File: src/rtl/booth_mul_arbiter_if.sv
// Request/multiplier/response bundle between the Booth multiplier arbiter and its neighbours.
// The arbiter uses the slave modport. Clients, the multiplier and the response consumer use master.
interface booth_mul_arbiter_if #(
  parameter int W = 8
);
  logic                  req0_valid;
  logic                  req0_ready;
  logic signed [W-1:0]   req0_a;
  logic signed [W-1:0]   req0_b;
  logic                  req1_valid;
  logic                  req1_ready;
  logic signed [W-1:0]   req1_a;
  logic signed [W-1:0]   req1_b;
  logic                  mul_load;
  logic signed [W-1:0]   mul_a;
  logic signed [W-1:0]   mul_b;
  logic signed [2*W-1:0] mul_prod;
  logic                  rsp_valid;
  logic                  rsp_ready;
  logic signed [2*W-1:0] rsp_prod;
  logic                  rsp_id;
  logic                  busy;

  modport slave (
    input  req0_valid, req0_a, req0_b,
    input  req1_valid, req1_a, req1_b,
    input  mul_prod, rsp_ready,
    output req0_ready, req1_ready,
    output mul_load, mul_a, mul_b,
    output rsp_valid, rsp_prod, rsp_id, busy
  );

  modport master (
    output req0_valid, req0_a, req0_b,
    output req1_valid, req1_a, req1_b,
    output mul_prod, rsp_ready,
    input  req0_ready, req1_ready,
    input  mul_load, mul_a, mul_b,
    input  rsp_valid, rsp_prod, rsp_id, busy
  );
endinterface

File: src/rtl/booth_mul_arbiter.sv
// Two-port arbiter and sequencer for one shared serial Booth multiplier with a fixed latency.
// Define BOOTH_ARB_RR_EN for round-robin arbitration. Without it, requester 0 wins every tie.
module booth_mul_arbiter #(
  parameter int W       = 8,
  parameter int MUL_LAT = 4
) (
  input  logic                clk,
  input  logic                rst,
  booth_mul_arbiter_if.slave  bus
);

  localparam int CNT_W = $clog2(MUL_LAT + 1);
  localparam logic [CNT_W-1:0] CNT_LOAD = CNT_W'(MUL_LAT - 1);

  typedef enum logic [1:0] {
    S_IDLE,
    S_LOAD,
    S_WAIT,
    S_DONE
  } state_t;

  state_t                state_q;
  state_t                state_d;
  logic [CNT_W-1:0]      cnt_q;
  logic                  grant;
  logic                  accept;
  logic                  idle_ok;
  logic                  mul_load_c;
  logic                  rsp_valid_c;
  logic                  busy_c;
  logic                  capture;

  logic signed [W-1:0]   a_p0;
  logic signed [W-1:0]   b_p0;
  logic                  id_p0;
  logic signed [2*W-1:0] prod_p1;
  logic                  id_p1;

`ifdef BOOTH_ARB_RR_EN
  logic                  ptr_q;

  always_comb begin
    grant = bus.req1_valid;
    if (bus.req0_valid && bus.req1_valid)
      grant = ptr_q;
  end

  // The pointer moves to the requester that lost, so it wins the next tie.
  always_ff @(posedge clk or posedge rst) begin
    if (rst)
      ptr_q <= 1'b0;
    else if (accept)
      ptr_q <= ~grant;
  end
`else
  always_comb begin
    grant = bus.req1_valid && !bus.req0_valid;
  end
`endif

  // The ready lines are gated by rst, so nothing is accepted while reset is held.
  assign idle_ok        = (state_q == S_IDLE) && !rst;
  assign bus.req0_ready = idle_ok && bus.req0_valid && !grant;
  assign bus.req1_ready = idle_ok && bus.req1_valid && grant;
  assign accept         = bus.req0_ready || bus.req1_ready;
  assign capture        = (state_q == S_WAIT) && (cnt_q == '0);

  always_ff @(posedge clk or posedge rst) begin
    if (rst)
      state_q <= S_IDLE;
    else
      state_q <= state_d;
  end

  always_comb begin
    state_d     = state_q;
    mul_load_c  = 1'b0;
    rsp_valid_c = 1'b0;
    busy_c      = 1'b1;
    unique case (state_q)
      S_IDLE: begin
        busy_c = 1'b0;
        if (accept)
          state_d = S_LOAD;
      end
      S_LOAD: begin
        mul_load_c = 1'b1;
        state_d    = S_WAIT;
      end
      S_WAIT: begin
        if (cnt_q == '0)
          state_d = S_DONE;
      end
      S_DONE: begin
        rsp_valid_c = 1'b1;
        if (bus.rsp_ready)
          state_d = S_IDLE;
      end
      default: state_d = S_IDLE;
    endcase
  end

  always_ff @(posedge clk or posedge rst) begin
    if (rst)
      cnt_q <= '0;
    else if (state_q == S_LOAD)
      cnt_q <= CNT_LOAD;
    else if ((state_q == S_WAIT) && (cnt_q != '0))
      cnt_q <= cnt_q - CNT_W'(1);
  end

  // Stage p0: the operands and owner are latched at accept.
  always_ff @(posedge clk or posedge rst) begin
    if (rst) begin
      a_p0  <= '0;
      b_p0  <= '0;
      id_p0 <= 1'b0;
    end else if (accept) begin
      a_p0  <= grant ? bus.req1_a : bus.req0_a;
      b_p0  <= grant ? bus.req1_b : bus.req0_b;
      id_p0 <= grant;
    end
  end

  // Stage p1: the product is captured on the edge where the multiplier's result is valid.
  always_ff @(posedge clk or posedge rst) begin
    if (rst) begin
      prod_p1 <= '0;
      id_p1   <= 1'b0;
    end else if (capture) begin
      prod_p1 <= bus.mul_prod;
      id_p1   <= id_p0;
    end
  end

  assign bus.mul_load  = mul_load_c;
  assign bus.mul_a     = a_p0;
  assign bus.mul_b     = b_p0;
  assign bus.rsp_valid = rsp_valid_c;
  assign bus.rsp_prod  = prod_p1;
  assign bus.rsp_id    = id_p1;
  assign bus.busy      = busy_c;

endmodule

File: src/flat_wrapper.sv
// flat-port wrapper written by rule: the top's interface ports become plain ports
module booth_mul_arbiter_flat 
#(
  parameter int W       = 8,
  parameter int MUL_LAT = 4
)
  (clk, rst, bus_req0_valid, bus_req0_a, bus_req0_b, bus_req1_valid, bus_req1_a, bus_req1_b, bus_mul_prod, bus_rsp_ready, bus_req0_ready, bus_req1_ready, bus_mul_load, bus_mul_a, bus_mul_b, bus_rsp_valid, bus_rsp_prod, bus_rsp_id, bus_busy);
  booth_mul_arbiter_if #(.W(W)) bus_i ();
  input  logic clk;
  input  logic rst;
  input wire logic [$bits(bus_i.req0_valid)-1:0] bus_req0_valid;
  input wire logic [$bits(bus_i.req0_a)-1:0] bus_req0_a;
  input wire logic [$bits(bus_i.req0_b)-1:0] bus_req0_b;
  input wire logic [$bits(bus_i.req1_valid)-1:0] bus_req1_valid;
  input wire logic [$bits(bus_i.req1_a)-1:0] bus_req1_a;
  input wire logic [$bits(bus_i.req1_b)-1:0] bus_req1_b;
  input wire logic [$bits(bus_i.mul_prod)-1:0] bus_mul_prod;
  input wire logic [$bits(bus_i.rsp_ready)-1:0] bus_rsp_ready;
  output wire logic [$bits(bus_i.req0_ready)-1:0] bus_req0_ready;
  output wire logic [$bits(bus_i.req1_ready)-1:0] bus_req1_ready;
  output wire logic [$bits(bus_i.mul_load)-1:0] bus_mul_load;
  output wire logic [$bits(bus_i.mul_a)-1:0] bus_mul_a;
  output wire logic [$bits(bus_i.mul_b)-1:0] bus_mul_b;
  output wire logic [$bits(bus_i.rsp_valid)-1:0] bus_rsp_valid;
  output wire logic [$bits(bus_i.rsp_prod)-1:0] bus_rsp_prod;
  output wire logic [$bits(bus_i.rsp_id)-1:0] bus_rsp_id;
  output wire logic [$bits(bus_i.busy)-1:0] bus_busy;
  assign bus_i.req0_valid = bus_req0_valid;
  assign bus_i.req0_a = bus_req0_a;
  assign bus_i.req0_b = bus_req0_b;
  assign bus_i.req1_valid = bus_req1_valid;
  assign bus_i.req1_a = bus_req1_a;
  assign bus_i.req1_b = bus_req1_b;
  assign bus_i.mul_prod = bus_mul_prod;
  assign bus_i.rsp_ready = bus_rsp_ready;
  assign bus_req0_ready = bus_i.req0_ready;
  assign bus_req1_ready = bus_i.req1_ready;
  assign bus_mul_load = bus_i.mul_load;
  assign bus_mul_a = bus_i.mul_a;
  assign bus_mul_b = bus_i.mul_b;
  assign bus_rsp_valid = bus_i.rsp_valid;
  assign bus_rsp_prod = bus_i.rsp_prod;
  assign bus_rsp_id = bus_i.rsp_id;
  assign bus_busy = bus_i.busy;
  booth_mul_arbiter #(.W(W), .MUL_LAT(MUL_LAT)) u_core (.clk(clk), .rst(rst), .bus(bus_i));
endmodule
File: config.mk
export PLATFORM = ihp-sg13g2
export DESIGN_NAME = booth_mul_arbiter_flat
export DESIGN_NICKNAME = d
export VERILOG_FILES = /design/src/rtl/booth_mul_arbiter_if.sv /design/src/rtl/booth_mul_arbiter.sv /design/src/flat_wrapper.sv
export SDC_FILE = /design/constraint.sdc
export NUM_CORES = 1
export LEC_CHECK = 0
export ABC_AREA = 1
export CAP_MARGIN = 20
export CELL_PAD_IN_SITES_DETAIL_PLACEMENT = 0
export CELL_PAD_IN_SITES_GLOBAL_PLACEMENT = 2
export CORE_MARGIN = 25
export CORE_UTILIZATION = 37
export CTS_BUF_LIST = sg13g2_buf_4 sg13g2_buf_8
export DETAILED_ROUTE_END_ITERATION = 7
export DONT_BUFFER_PORTS = 1
export PLACE_DENSITY = 0.9
export REMOVE_ABC_BUFFERS = 1
export SLEW_MARGIN = 5
export SYNTH_ARGS = -nofsm -noshare
export SYNTH_HDL_FRONTEND = slang
export SYNTH_SLANG_ARGS = --single-unit
export TNS_END_PERCENT = 50
File: constraint.sdc
create_clock -name clk -period 1.8 [get_ports clk]
set_input_delay 0.36 -clock clk [delete_from_list [all_inputs] [get_ports clk]]
set_output_delay 0.36 -clock clk [all_outputs]
set_load 0.005 [all_outputs]
==> After elaboration in Yosys (flattened, before gate mapping) <==
Index checks and enable logic that the tools add are counted.
{ "classes": {"add_sub_neg": 1, "eq_ne": 6, "mux": 11, "reduce_logical": 17} }
{ "op_table": {"columns": ["operator", "count"], "rows": [
  ["two-way mux 8 bit", 2],
  ["logical AND 1 bit", 8],
  ["case mux 2 bit (4 select lines)", 1],
  ["two-way mux 2 bit", 3],
  ["two-way mux 3 bit", 2],
  ["== test 2 bit (second input constant)", 2],
  ["!= test 2 bit (second input constant)", 2],
  ["zero test 1 bit", 3],
  ["zero test 3 bit", 1],
  ["two-way mux 1 bit", 3],
  ["AND reduction 3 bit", 1],
  ["nonzero test 3 bit", 1],
  ["subtractor 3 x 1 -> 3 bit (second input constant)", 1],
  ["== test 2 x 1 -> 1 bit (second input constant)", 1],
  ["zero test 2 bit", 1],
  ["!= test 2 x 1 -> 1 bit (second input constant)", 1],
  ["nonzero test 2 bit", 1],
  ["logical OR 1 bit", 1]
]} }
{ "word_totals": {"ff_bits": 39, "wordCells": 42} }

==> Depth between registers and ports, before layout <==
Gate-level depths: netlist of run 1.
{ "logic_depth": {"depth_word": 7, "depth_mapped": 7, "mapped_depth_nobuf": 6} }

==> Worst setup path after synthesis of run 1 <==
No wires, ideal clock.
{ "synth_timing": {"path_type": "input to output", "from": "input port rst", "to": "output port bus_req0_ready", "arrival_ns": 1.227, "t_required_ns": 1.440, "setup_slack_ns": 0.213, "cell_stages": 3, "cell_sequence": "inv_1 nand2_2 nor2_1"} }
{ "synth_between": {"elab_chain_len": 4} }
{ "synth_rtl": {"columns": ["item", "line_no", "text"], "rows": [
  ["start: declaration", "flat_wrapper.sv:10", "input logic rst;"],
  ["zero test 1 bit", "booth_mul_arbiter.sv:62", "assign idle_ok = (state_q == S_IDLE) && !rst;"],
  ["logical AND 1 bit", "booth_mul_arbiter.sv:62", null],
  ["logical AND 1 bit (2 in a row)", "booth_mul_arbiter.sv:63", "assign bus.req0_ready = idle_ok && bus.req0_valid && !grant;"],
  ["end: declaration", "flat_wrapper.sv:19", "output wire logic [$bits(bus_i.req0_ready)-1:0] bus_req0_ready;"]
]} }
No other way between the ends.

==> Worst setup path after layout of run 1 <==
{ "layout_timing": {"from": "register u_core.state_q[1]", "to": "register u_core.prod_p1[2] (netlist: u_core.bus.rsp_prod[2])"} }
{ "layout_between": {"elab_chain_len": 2} }
{ "layout_rtl": {"columns": ["item", "line_no", "text"], "rows": [
  ["start: declaration", "booth_mul_arbiter.sv:22", "state_t state_q;"],
  ["start signal: assignment", "booth_mul_arbiter.sv:72", "state_q <= state_d;"],
  ["== test 2 bit", "booth_mul_arbiter.sv:66", "assign capture = (state_q == S_WAIT) && (cnt_q == '0);"],
  ["logical AND 1 bit", "booth_mul_arbiter.sv:66", null],
  ["end signal: assignment", "booth_mul_arbiter.sv:131", "prod_p1 <= bus.mul_prod;"],
  ["end: declaration", "booth_mul_arbiter.sv:36", "logic signed [2*W-1:0] prod_p1;"]
]} }
No other way between the ends.
A chain may end at the register's enable or synchronous reset.

==> metrics.csv, run 1 <==
metric,value,unit
yosysWarnings,1,
htree_levels,3,
hold_violations,0,
grt_pass1_vias,1562,
min_period,1.17,ns
start_util,38.1,%
route.detailed.drc,0,
vdd_drop_max,4.26,mV
syn_inst,234,
die_w,147,µm
clock_latency,0.22,ns
std_cell_rows,25,
intPower,2.09,mW
fillCellCount,594,
seq_area_frac_synth,55.2,%
drv_fanout,0,
dr.pass1.iters,4,
die_height,147,µm
hp-class,input port to flop,
setup_violations,0,
cp_common_cell,buf_1,
grt_util_all_layers,4.88,%
power.share.sequential,70.0,%
drive_gt1_share,6.69,%
area_growth,3.25,%
dp_hpwl,6.25,mm
cts_tree,done,
cp-start-kind,flop,
tap-cell-count,0,
vias,1437,
crit_type,flop to flop,
cp_max_fo,8,
tightestPinTransition,0.362,ns
detail-route-antenna-nets,0,
drt_wl_total,7.43,mm
postSynthAreaPerCell,14.8,µm²
slowest_stage,dfrbpq_1,
grt_pass1_wl,11.1,mm
drv_slew,0,
viasPerCell,5.66,
hold_buffers,0,
fin_ws,0.628,ns
synth-seq-cells,39,
synthTopCellsByCount,"nand2_1, dfrbpq_1, inv_1, o21ai_1, nor2_1",
power_density,775,mW/mm²
io_pins,91,
min_period_over_period,65.1,%
cts_inserted_buffers,9,
antenna_found_initial,0,
synth_most_common_cell,nand2_1,
grt-ovfl-total,0,
combPwrFrac,16.6,%
io_buffers,0,
cts-resized-gates,0,
setup_tns,0,ns
cts_buffer_depth,2,
p_leak,353,nW
finalClockSkew,0.00373,ns
gp_congestion,0.544,
clock_sinks,39,
yosysTopAreaCellShare,55.2,%
synth_area,0.00346,mm²
num-nets-final,308,
diodes,0,
dp_slack,0.564,ns
slowest_delay,0.24,ns
die_area,0.0215,mm²
ys_types,15,
status,"finished, final reports clean",
required,1.89,ns
clock.fmax,853,MHz
worstPathCellList,inv_1 -> nor2_2 -> nand3_1 -> buf_1 -> buf_1 -> o21ai_1,
path_clk_slew,0.04,ns
first_iter_violations,60,
drv_cap,0,
synthTopCellsByArea,"dfrbpq_1, nand2_1, o21ai_1",
synth_ff_type,dfrbpq_1,
slew-limit-headroom,85.5,%
worstPathArrival,1.26,ns
p_sw,675,µW
clockRootBuffer,buf_4,
coreArea,0.00907,mm²
sw_frac_of_total,24.4,%
clock_power_share,13.4,%
rsz0062_at_grt,false,
endpoint_kind,flop,
post_cts.repair.setup_buffers,0,
wl_per_cell,29.2,µm
synth_top_area_cell,dfrbpq_1,
grt_start_max_net_pins,9,
through the flow:
stage | hold WS, ns | util (%) | cells | cell area [µm²] | power (mW)
after floorplan | 0.265 | - | 225 | 3300 | 2.22
after global placement | 0.283 | 37.9 | 244 | 3440 | 2.43
after detailed placement | 0.286 | 37.9 | 244 | 3440 | 2.45
after CTS | 0.235 | 39.4 | 254 | 3570 | 2.82
after global routing | 0.229 | 39.4 | 254 | 3570 | 2.97
final | 0.246 | 39.4 | 254 | 3570 | 2.77
worst max-delay path, delay by kind of cell (launching register included):
family	cells	cell delay, ns
AOI/OAI and AO/OA	1	0.11
buffers and inverters	3	0.41
DFF	1	0.24
and+or+nand+nor	2	0.28
logic make-up after synthesis:
logic type	Yosys count	synth area share [%]
flip-flops	39	55.2
buffers and inverters	37	9.07
AO/OA/AOI/OAI	22	5.98
AND/OR/NAND/NOR	136	29.7
per-layer routing:
layer   share of wire, %  global-route usage [%]  vias up  wire length, µm
Metal4              0.26                       0        0               19
Metal3                52                    9.18        2             3870
Metal5                 0                       0        -                0
Metal1                 -                       -      781                -
Metal2                48                    10.4      654             3540
cells in the final DEF (no fill, tap or decap):
master,instances
nand3_1,4
o21ai_1,20
nand2_2,4
buf_1,19
inv_1,29
a21oi_2,1
nand2_1,114
buf_4,9
a22oi_1,1
dfrbpq_1,39
nor2_2,3
nor3_1,2
nand2b_1,3
nor2_1,6
final timing paths:
kind | startpoint | endpoint | slack, ns | cells past startpoint
setup / recovery | u_core.state_q[1] | u_core.bus.rsp_prod[2] | 0.63 | 6
hold / removal | bus_mul_prod[11] | u_core.bus.rsp_prod[11] | 0.25 | 2
setup reg to reg | u_core.state_q[1] | u_core.bus.rsp_prod[2] | 0.63 | 6
hold reg to reg | u_core.cnt_q[2] | u_core.cnt_q[2] | 0.29 | 2
max in group asynchronous | rst | u_core.bus.rsp_prod[2] | 0.87 | 3
min in group asynchronous | rst | u_core.cnt_q[1] | 0.41 | 1
registers in the layout, summed over array words and instances, names as in the netlist:
register	cells
u_core.cnt_q	3
u_core.bus.mul_a	8
u_core.bus.rsp_id	1
u_core.bus.rsp_prod	16
u_core.id_p0	1
u_core.bus.mul_b	8
u_core.state_q	2
final cells by class:
type,count,area (µm²),area share (%)
multi-input cells,158,1240,34.6
inverters,28,152,4.27
flip-flops and latches,39,1910,53.5
repair buffers,19,138,3.86
clock inverters,1,5.44,0.152
clock buffers,9,131,3.66
power groups by stage:
stage	Clock (mW)	Sequential [mW]	Combinational, mW
2_1_floorplan	0	1.86	0.355
3_3_place_gp	0	1.98	0.454
3_5_place_dp	0	1.98	0.470
4_1_cts	0.387	1.97	0.469
5_1_grt	0.421	1.99	0.557
6_report	0.372	1.94	0.460
No activity file was read; power rests on OpenSTA's default activity.
==> inputs of run 2 (changes only) <==
- clock period: 1.8 -> 1.1 ns (I/O delays scaled with it)
==> run 2 against run 1 <==
Compared with the run above: total power increased by 64%; die area unchanged; sequential power increased by 62%; final cell count increased by 1.2%; critical path type is now flop to output port; largest cell class unchanged; highest routed layer unchanged.
==> metrics.csv, run 2 (synthesis gave the netlist of run 1 again) <==
metric,value,unit
endpoint_kind,output port,
final_cell_mix,"nand2_1, dfrbpq_1, inv_1",
min_period,0.964,ns
wl_metal4,15,µm
grt_pass1_wl,11.3,mm
grt_start_max_net_pins,9,
finalClockSkew,0.00456,ns
multiInputGateArea,0.00124,mm²
viasPerCell,5.67,
first_iter_violations,53,
io_pins,91,
metal2Wirelength,3.45,mm
worstPathArrival,0.74,ns
rrSetupSlack,0.14,ns
worstPathCellList,nor2_2 -> nand2_2 -> nor2_1,
slowest_delay,0.22,ns
io_buffers,0,
clock_sinks,39,
dr.pass1.iters,4,
vias,1456,
num-nets-final,311,
p_leak,349,nW
fin_util,39.9,%
die_area,0.0215,mm²
dp_hpwl,6.28,mm
cts_buffer_depth,2,
drv_slew,0,
rsz0062_at_grt,false,
setup_tns,0,ns
startpoint,u_core.state_q[1],
diodes,0,
r2r-start,u_core.state_q[1],
tap-cell-count,0,
hold_buffers,0,
drt_wl_total,7.48,mm
die_w,147,µm
largest_register_ffs,16,
die_height,147,µm
drv_cap,0,
hp-class,input port to flop,
coreArea,0.00907,mm²
reg2reg_depth,6,
clockRootBuffer,buf_4,
dp_slack,0.132,ns
hold_violations,0,
slowest_stage,dfrbpq_1,
clock.fmax,1040,MHz
grt_util_all_layers,4.96,%
seq_area,0.00191,mm²
cts_tree,done,
clock_latency,0.23,ns
vdd_drop_max,6.10,mV
required,0.88,ns
detail-route-antenna-nets,0,
antenna_found_initial,0,
std_cell_rows,25,
grt-ovfl-total,0,
drive_gt1_share,10.1,%
drv_fanout,0,
cp-start-kind,flop,
status,"finished, final reports clean",
area_growth,4.51,%
power_density,1260,mW/mm²
metal3_length,4.01,mm
setup_violations,0,
worstSetupEndpoint,bus_req0_ready,
cts_inserted_buffers,9,
tightestPinTransition,0.296,ns
route.detailed.drc,0,
cp_max_fo,6,
slew-limit-headroom,88.2,%
r2r_end,u_core.bus.mul_b[6],
fin_ws,0.136,ns
gp_congestion,0.548,
wl_per_cell,29.1,µm
cts-resized-gates,0,
fillCellCount,600,
grt_pass1_vias,1582,
htree_levels,3,
start_util,38.1,%
path_clk_slew,0.04,ns
crit_type,flop to output port,
min_period_over_period,87.6,%
layout_commonest_cell,nand2_1,
run 2: cell count changes in the layout (fill, tap and decap cells not counted), sizes merged:
cell / delta
buf: +3
run 2: worst min-delay path by stage:
stage                          from                     end  depth (start not counted)
finish              bus_mul_prod[5]  u_core.bus.rsp_prod[5]                          2
global route        bus_mul_prod[0]  u_core.bus.rsp_prod[0]                          2
CTS                 bus_mul_prod[5]  u_core.bus.rsp_prod[5]                          2
detailed placement  u_core.cnt_q[2]         u_core.cnt_q[2]                          2
global placement    u_core.cnt_q[2]         u_core.cnt_q[2]                          2
floorplan           u_core.cnt_q[2]         u_core.cnt_q[2]                          2
run 2: area by class of cell:
class | count | area share (%)
timing repair buffer | 22 | 5.02
clock buffer | 9 | 3.61
clock inverter | 1 | 0.151
inverter | 28 | 4.21
multi-input combinational | 158 | 34.2
sequential | 39 | 52.8
run 2: power breakdown:
part | switching (mW) | total (mW) | internal [mW]
clock network | 0.305 | 0.607 | 0.302
logic | 0.457 | 0.779 | 0.322
registers | 0.328 | 3.15 | 2.83
total | 1.09 | 4.54 | 3.45
run 2: what timing repair did:
item                                   CTS  global route
endpoints found under the hold margin    0             0
setup buffers                            0             1
setup endpoints to repair                0             4
run 2: metrics by stage:
stage	cell area, µm²	total power [mW]	instances	hold WS [ns]
CTS	3610	4.63	256	0.0928
global placement	3470	3.99	246	0.281
floorplan	3300	3.63	225	0.265
global route	3620	4.87	257	0.0853
finish	3620	4.54	257	0.106
detailed placement	3470	4.02	246	0.288
run 2: critical path: cells and delay by family, from the launching register on:
kind	cells	cell delay, ns
flops	1	0.22
simple gates	3	0.29
run 2: routing by layer:
metal	share of wire, %	track usage (%)	vias up
Metal1	-	-	783
Metal2	46	10.9	669
Metal3	54	9.09	4
Metal4	0.20	0	0
Metal5	0	0	-
